### config.mk
export PLATFORM = ihp-sg13g2
export DESIGN_NAME = btn_event_nexys3
export DESIGN_NICKNAME = d
export VERILOG_FILES = /design/src/rtl/btn_event_nexys3_pkg.sv /design/src/rtl/btn_event_nexys3_unit.sv /design/src/rtl/btn_event_nexys3.sv
export SDC_FILE = /design/constraint.sdc
export NUM_CORES = 1
export LEC_CHECK = 0
export BUFFER_PORTS_ARGS = -buffer_cell sg13g2_buf_2
export CAP_MARGIN = 5
export CORE_AREA = 18 18 154 157
export CTS_BUF_LIST = sg13g2_buf_16
export DETAILED_ROUTE_END_ITERATION = 8
export DIE_AREA = 0 0 172 175
export HOLD_SLACK_MARGIN = 0.06
export SLEW_MARGIN = 5
export SYNTH_ARGS = -nofsm -noshare
export SYNTH_HDL_FRONTEND = slang
export SYNTH_HIERARCHICAL = 1
export SYNTH_SLANG_ARGS = --single-unit
### constraint.sdc
create_clock -name clk -period 2.15 [get_ports clk]
set_clock_uncertainty 0.15 [all_clocks]
set_input_delay 0.1075 -clock clk [delete_from_list [all_inputs] [get_ports clk]]
set_output_delay 0.1075 -clock clk [all_outputs]
set_load 0.02 [all_outputs]
### src/rtl/btn_event_nexys3_pkg.sv
// btn_event_nexys3_pkg: shared button FSM encodings and elaboration-time width helpers.
package btn_event_nexys3_pkg;

    typedef enum logic [1:0] {
        BTN_IDLE   = 2'd0,
        BTN_HOLD   = 2'd1,
        BTN_REPEAT = 2'd2
    } btn_state_t;

    function automatic int clog2(input int v);
        int r;
        r = 0;
        while ((1 << r) < v) r++;
        return r;
    endfunction

    function automatic int max_int(input int a, input int b);
        return (a > b) ? a : b;
    endfunction

    // An index bus needs at least one bit even for a single button.
    function automatic int code_width(input int n);
        return (n > 1) ? clog2(n) : 1;
    endfunction

endpackage

### src/rtl/btn_event_nexys3_unit.sv
// btn_event_unit: per-button synchroniser, IDLE/HOLD/REPEAT FSM and millisecond hold counter.
module btn_event_unit
    import btn_event_nexys3_pkg::*;
#(
    parameter int HOLD_DELAY_MS = 500,
    parameter int REPEAT_MS     = 100
)(
    input  logic clk,
    input  logic rst_n,
    input  logic btn,
    input  logic ms_tick,
    output logic press,
    output logic rpt,
    output logic rel,
    output logic held
);

    localparam int CNT_W = clog2(max_int(HOLD_DELAY_MS, REPEAT_MS) + 1);

    logic             s1, s2;
    btn_state_t       st;
    logic [CNT_W-1:0] cnt, cnt_nxt, lim;

    assign held    = s2;
    assign cnt_nxt = cnt + 1'b1;
    assign lim     = (st == BTN_HOLD) ? CNT_W'(HOLD_DELAY_MS) : CNT_W'(REPEAT_MS);

    always_ff @(posedge clk or negedge rst_n) begin
        if (!rst_n) begin
            s1    <= 1'b0;
            s2    <= 1'b0;
            st    <= BTN_IDLE;
            cnt   <= '0;
            press <= 1'b0;
            rpt   <= 1'b0;
            rel   <= 1'b0;
        end else begin
            s1    <= btn;
            s2    <= s1;
            press <= 1'b0;
            rpt   <= 1'b0;
            rel   <= 1'b0;
            case (st)
                BTN_IDLE: begin
                    if (s2) begin
                        press <= 1'b1;
                        cnt   <= '0;
                        st    <= BTN_HOLD;
                    end
                end
                default: begin
                    // Release wins over a repeat falling due in the same cycle.
                    if (!s2) begin
                        rel <= 1'b1;
                        st  <= BTN_IDLE;
                    end else if (ms_tick) begin
                        if (cnt_nxt == lim) begin
                            press <= 1'b1;
                            rpt   <= 1'b1;
                            cnt   <= '0;
                            st    <= BTN_REPEAT;
                        end else begin
                            cnt <= cnt_nxt;
                        end
                    end
                end
            endcase
        end
    end

endmodule

### src/rtl/btn_event_nexys3.sv
// btn_event_nexys3: button levels to press/release/repeat pulses plus a queued valid/ack event stream.
module btn_event_nexys3
    import btn_event_nexys3_pkg::*;
#(
    parameter  int CLK_FREQ      = 10,
    parameter  int BTN_NUM       = 4,
    parameter  int HOLD_DELAY_MS = 500,
    parameter  int REPEAT_MS     = 100,
    localparam int CW            = code_width(BTN_NUM)
)(
    input  logic               clk,
    input  logic               rst_n,
    input  logic [BTN_NUM-1:0] btn_i,
    output logic [BTN_NUM-1:0] press_o,
    output logic [BTN_NUM-1:0] release_o,
    output logic [BTN_NUM-1:0] held_o,
    output logic               evt_valid,
    output logic [CW-1:0]      evt_code,
    output logic               evt_repeat,
    input  logic               evt_ack,
    output logic               evt_lost
);

    localparam int TICKS = CLK_FREQ * 1000;
    localparam int PW    = clog2(TICKS);

    logic [PW-1:0]      pre;
    logic               ms_tick;
    logic [BTN_NUM-1:0] rpt, pend, prep, clr;
    logic [CW-1:0]      sel;
    logic               any_pend, load;

    assign ms_tick = pre == PW'(TICKS - 1);

    always_ff @(posedge clk or negedge rst_n) begin
        if (!rst_n) pre <= '0;
        else        pre <= ms_tick ? '0 : pre + 1'b1;
    end

    for (genvar g = 0; g < BTN_NUM; g++) begin : g_unit
        btn_event_unit #(
            .HOLD_DELAY_MS(HOLD_DELAY_MS),
            .REPEAT_MS    (REPEAT_MS)
        ) u_unit (
            .clk    (clk),
            .rst_n  (rst_n),
            .btn    (btn_i[g]),
            .ms_tick(ms_tick),
            .press  (press_o[g]),
            .rpt    (rpt[g]),
            .rel    (release_o[g]),
            .held   (held_o[g])
        );
    end

    // Lowest-index pending button is presented first.
    always_comb begin
        sel = '0;
        for (int i = BTN_NUM - 1; i >= 0; i--)
            if (pend[i]) sel = CW'(i);
    end

    assign any_pend = |pend;
    assign load     = (!evt_valid || evt_ack) && any_pend;
    assign clr      = load ? BTN_NUM'(1) << sel : '0;

    always_ff @(posedge clk or negedge rst_n) begin
        if (!rst_n) begin
            pend       <= '0;
            prep       <= '0;
            evt_valid  <= 1'b0;
            evt_code   <= '0;
            evt_repeat <= 1'b0;
            evt_lost   <= 1'b0;
        end else begin
            // A new pulse on a slot being drained this cycle refills it rather than being lost.
            pend     <= (pend & ~clr) | press_o;
            prep     <= (press_o & rpt) | (prep & ~press_o);
            evt_lost <= |(press_o & pend & ~clr);
            if (!evt_valid || evt_ack) evt_valid <= any_pend;
            if (load) begin
                evt_code   <= sel;
                evt_repeat <= prep[sel];
            end
        end
    end

endmodule

# == Word level (Yosys, flattened, before mapping) ==
# Index checks and enable logic that the tools add are counted.
# totals
ff_bits,91
input_bits,7
out_inout_bits,17
# op_classes
add_sub_neg,5
magnitude_cmp,1
eq_ne,21
shifts,1
mux,84
n_bitwise,9
reduce_logical,21
# op_table
op,count
$mux 9,24
$mux 2,24
$add 9x1->9 const B,4
$eq 9x9->1,4
$mux 1,33
$ne 3x3->1 const B,8
$and 4x4->4,5
$add 14x1->14 const B,1
$eq 14x14->1 const B,1
$mux 14,1
$reduce_and 3->1,4
$eq 2x1->1 const B,4
$logic_not 2->1,4
$ne 2x1->1 const B,4
$not 4->4,2
$or 4x4->4,2
$reduce_and 2->1,4
$reduce_bool 2->1,4
$reduce_or 4->1,2
$mux 4,1
$shl 1x2->4 const A,1
$lt 2x3->1 const B,1
$bmux 1 s2,1
$logic_and 1x1->1,1
other kinds (2),2

# == Logic depth before layout (Yosys ltp) ==
# logic_depth
word_depth,9
ltp_mapped,9
depth_no_buf,7

# == By module ==
# Netlist, hierarchy kept.
# modules_own_cells
mod,instances,cells_each,area_per_inst_um2,seq_area_each_um2
btn_event_unit,4,91,1493.2,783.8
btn_event_nexys3,1,116,2200.8,1322.7

# == Least setup slack after synthesis ==
# No wires, ideal clock.
# synth_path
path_kind,register to register
start,register pre[8]
end,register g_unit[0].u_unit.cnt[8]
setup_time_ns,0.117
arrival_ns,1.424
required_time_ns,1.883
slack_ns,0.460
stages_incl_launch_ff,10
path_buffers,2
synth_period_minus_slack_ns,1.690
cell_sequence,dfrbpq_1 nand3_1 nor4_1 and3_1 buf_2 nand3b_1 buf_2 a21oi_2 a21o_1 a21o_1
# synth_between
elab_chain_cells,3
# synth_rtl
element,line_no,rtl
start: declaration,btn_event_nexys3.sv:27,logic [PW-1:0] pre;
start signal: assignment,btn_event_nexys3.sv:37,else pre <= ms_tick ? '0 : pre + 1'b1;
$eq 14x14->1,btn_event_nexys3.sv:33,assign ms_tick = pre == PW'(TICKS - 1);
net ms_tick,btn_event_nexys3.sv:28,logic ms_tick;
$reduce_bool 2->1 (no line),--,
$reduce_and 2->1 (no line),--,
end signal: assignment,btn_event_nexys3_unit.sv:63,cnt <= cnt_nxt;
end: declaration,btn_event_nexys3_unit.sv:22,"logic [CNT_W-1:0] cnt, cnt_nxt, lim;"
# The timed path passes the listed nets, and every way through them passes these cells.
# A chain may end at the register's enable or synchronous reset.

# == Final worst setup path ==
# layout_path
start,register pre[8]
end,register g_unit[3].u_unit.cnt[8]
# layout_between
elab_chain_cells,3
# layout_rtl
element,line_no
$eq 14x14->1,btn_event_nexys3.sv:33
$reduce_bool 2->1 (no line),--
$reduce_and 2->1 (no line),--
end signal: assignment,btn_event_nexys3_unit.sv:63
end: declaration,btn_event_nexys3_unit.sv:22
# Every way passes these cells.

==> impl_metrics.tcl <==
set metrics [dict create \
    globalRoute.totalOverflow 0 \
    cts_htree_levels 4 \
    violations "max-fanout violations" \
    wl_per_cell_um 22.2 \
    syn_inst 480 \
    setup_tns_ns 0 \
    die_w_um 172 \
    yosysSeqAreaShare_pct 54.5 \
    maxSlewViolCount 0 \
    cts_made_buffers 17 \
    design_area_sq_um 9380 \
    num_antenna_cells 0 \
    drive_gt1_share_pct 8.89 \
    top_level_ports 24 \
    dieArea_sq_um 30100 \
    critPathKind "reg -> reg" \
    gp_congestion 0.467 \
    rows 36 \
    status "complete, but fails checks" \
    grt_use_total_pct 5.75 \
    viasPerCell 6.48 \
    portBuffers 23 \
    nets 555 \
    fin_crit_ns 1.85 \
    clockRootBuffer "buf_16" \
    grt_max_degree 17 \
    antenna_found_initial 0 \
    place_inst 519 \
    final_cell_mix "dfrbpq_1 (91), nand2_1 (58), o21ai_1 (57), nor2_1 (41)" \
    clk_latency_ns 0.21 \
    cp.required_ns 2.09 \
    worst_hold_path_type "reg -> reg" \
    tritoncts "done" \
    path_clk_slew_ns 0.02 \
    maxCapViolations 0 \
    area_growth_pct 14.8 \
    worstSetupStartpointType "flop" \
    leakagePower_nw 621 \
    postLayoutSetupSlackWorst_ns 0.303 \
    fill_cells 1027 \
    taps 0 \
    final_common_cell "dfrbpq_1" \
    slew_headroom_pct 85.2 \
    synth_area_sq_um 8170 \
    max_freq_ghz 0.541 \
    clk_path_buf_depth 2 \
    ys_seq_elements 91 \
    drt_pass1_iterations 4 \
    start_util_pct 44.4 \
    final_cells 551 \
    ys.flop_type "dfrbpq_1" \
    dpl_cell_area_sq_um 8420 \
    holdWs_ns 0.124 \
    drt_wl_total_um 12200 \
    p_per_area_nw_per_um2 440 \
    setup_viol 0 \
    dp_hpwl_um 8980 \
    synth.avg_cell_area_sq_um 17.0 \
    synth.distinct_cells 28 \
    grt_pass1_wl_um 20700 \
    drt_iter0_drc 169 \
    syn_nets 487 \
    finalHoldViolCount 0 \
    cp.arrival_ns 1.79 \
    drv_fanout 1 \
    via_count 3570 \
    ir_worst_vdd_v 0.00590 \
    cp-end-kind "flop" \
    dp_slack_ns 0.340 \
    rsz0062_at_grt "false" \
    period_share_pct 85.9 \
    crit_fanout 8 \
    first_global_vias 3458 \
    clock_sinks 91 \
    tightest_slew_ns 0.371 \
    final_antenna_net_count 0 \
    core_sq_um 18400 \
    die_h_um 175 \
    drc 0 \
    yosys_warnings 7 \
]
[power breakdown]
group	total, W	switching [W]	internal (W)
Sequential	0.00234	0.0000241	0.00232
Combinational	0.000135	0.0000791	0.0000555
Clock	0.00165	0.000506	0.00115
Total	0.00413	0.000609	0.00352
[sequential cells by signal, summed over array words and instances (netlist names)]
register / count
evt_lost: 1
g_unit.u_unit/cnt: 36
pend: 4
g_unit.u_unit/s1: 4
pre: 14
evt_valid: 1
evt_repeat: 1
prep: 4
g_unit.u_unit/rpt: 4
evt_code: 2
g_unit.u_unit/st: 8
g_unit.u_unit/press: 4
g_unit.u_unit/held: 4
g_unit.u_unit/rel: 4
[through the flow]
step	power [W]	utilization (%)
floorplan	0.00242	-
global placement	0.00248	45.7
detailed placement	0.00248	45.7
CTS	0.00416	50.9
global route	0.00423	50.9
finish	0.00413	50.9
[path summary, 6_finish.rpt]
check                                               start                                  end  slack (ns)  depth (start not counted)
min                        g_unit[2].u_unit/rpt$_DFF_PN0_                    prep[2]$_DFF_PN0_        0.12                          2
min reg2reg                g_unit[2].u_unit/rpt$_DFF_PN0_                    prep[2]$_DFF_PN0_        0.12                          2
max reg2reg                              pre[8]$_DFF_PN0_  g_unit[3].u_unit/cnt[8]$_DFFE_PN0P_        0.30                          8
max in group asynchronous                           rst_n                     pre[5]$_DFF_PN0_        0.91                          5
min in group asynchronous                           rst_n  g_unit[0].u_unit/cnt[5]$_DFFE_PN0P_        0.35                          2
max                                      pre[8]$_DFF_PN0_  g_unit[3].u_unit/cnt[8]$_DFFE_PN0P_        0.30                          8
[cells in the mapped netlist (5+ instances only)]
| master | instances | area [sq um] |
|---|---|---|
| dfrbpq_1 | 91 | 4460 |
| nand2_1 | 58 | 421 |
| o21ai_1 | 57 | 517 |
| nor2_1 | 41 | 298 |
| a21oi_1 | 26 | 236 |
| nand3_1 | 24 | 218 |
| inv_1 | 21 | 114 |
| nand4_1 | 15 | 163 |
| nor3_1 | 15 | 136 |
| and4_1 | 12 | 174 |
| a21o_1 | 11 | 140 |
| a22oi_1 | 10 | 108 |
| nor2b_1 | 10 | 90.7 |
| or2_1 | 10 | 90.7 |
| xnor2_1 | 10 | 145 |
| and2_1 | 9 | 81.6 |
| and3_1 | 9 | 114 |
| buf_2 | 9 | 81.6 |
| nand2b_1 | 8 | 72.6 |
| nand3b_1 | 8 | 102 |
| xor2_1 | 7 | 102 |
| nor4_1 | 5 | 54.4 |
[worst max-delay path, cell delays in order, from the launching register on]
cell and delay [ns]:
dfrbpq_1 0.21, nand3_1 0.17, nor4_1 0.17, and3_1 0.26, buf_1 0.20, nand3b_1 0.15, a21oi_2 0.17, a21o_1 0.15
a21o_1 0.10
[area by class of cell]
type | count | area [sq um] | share of cell area (%)
sequential | 91 | 4460 | 47.5
inverter | 21 | 114 | 1.22
clock inverter | 5 | 27.2 | 0.290
multi-input combinational | 355 | 3430 | 36.5
clock buffer | 17 | 771 | 8.22
timing repair buffer | 62 | 588 | 6.26
[metal layers]
layer | wire length [um] | global-route usage, %
Metal5 | 0 | 0
Metal2 | 6750 | 14.6
Metal4 | 207 | 0
Metal3 | 5260 | 8.95
[cell families after synthesis]
| family | after synthesis | synth area share [%] |
|---|---|---|
| xor gates and xnor gates | 17 | 3.02 |
| and+or+nand+nor | 226 | 25.1 |
| buffers and inverters | 34 | 3.55 |
| muxes | 2 | 0.444 |
| AOI/OAI and AO/OA | 110 | 13.3 |
| DFF | 91 | 54.5 |
[timing repair]
item	4_1_cts	5_1_grt
hold buffers	10	0
setup endpoints to repair	0	0
setup buffers	0	0
gates resized for setup	0	0
endpoints found under the hold margin	13	0
(Power assumes the default switching activity.)
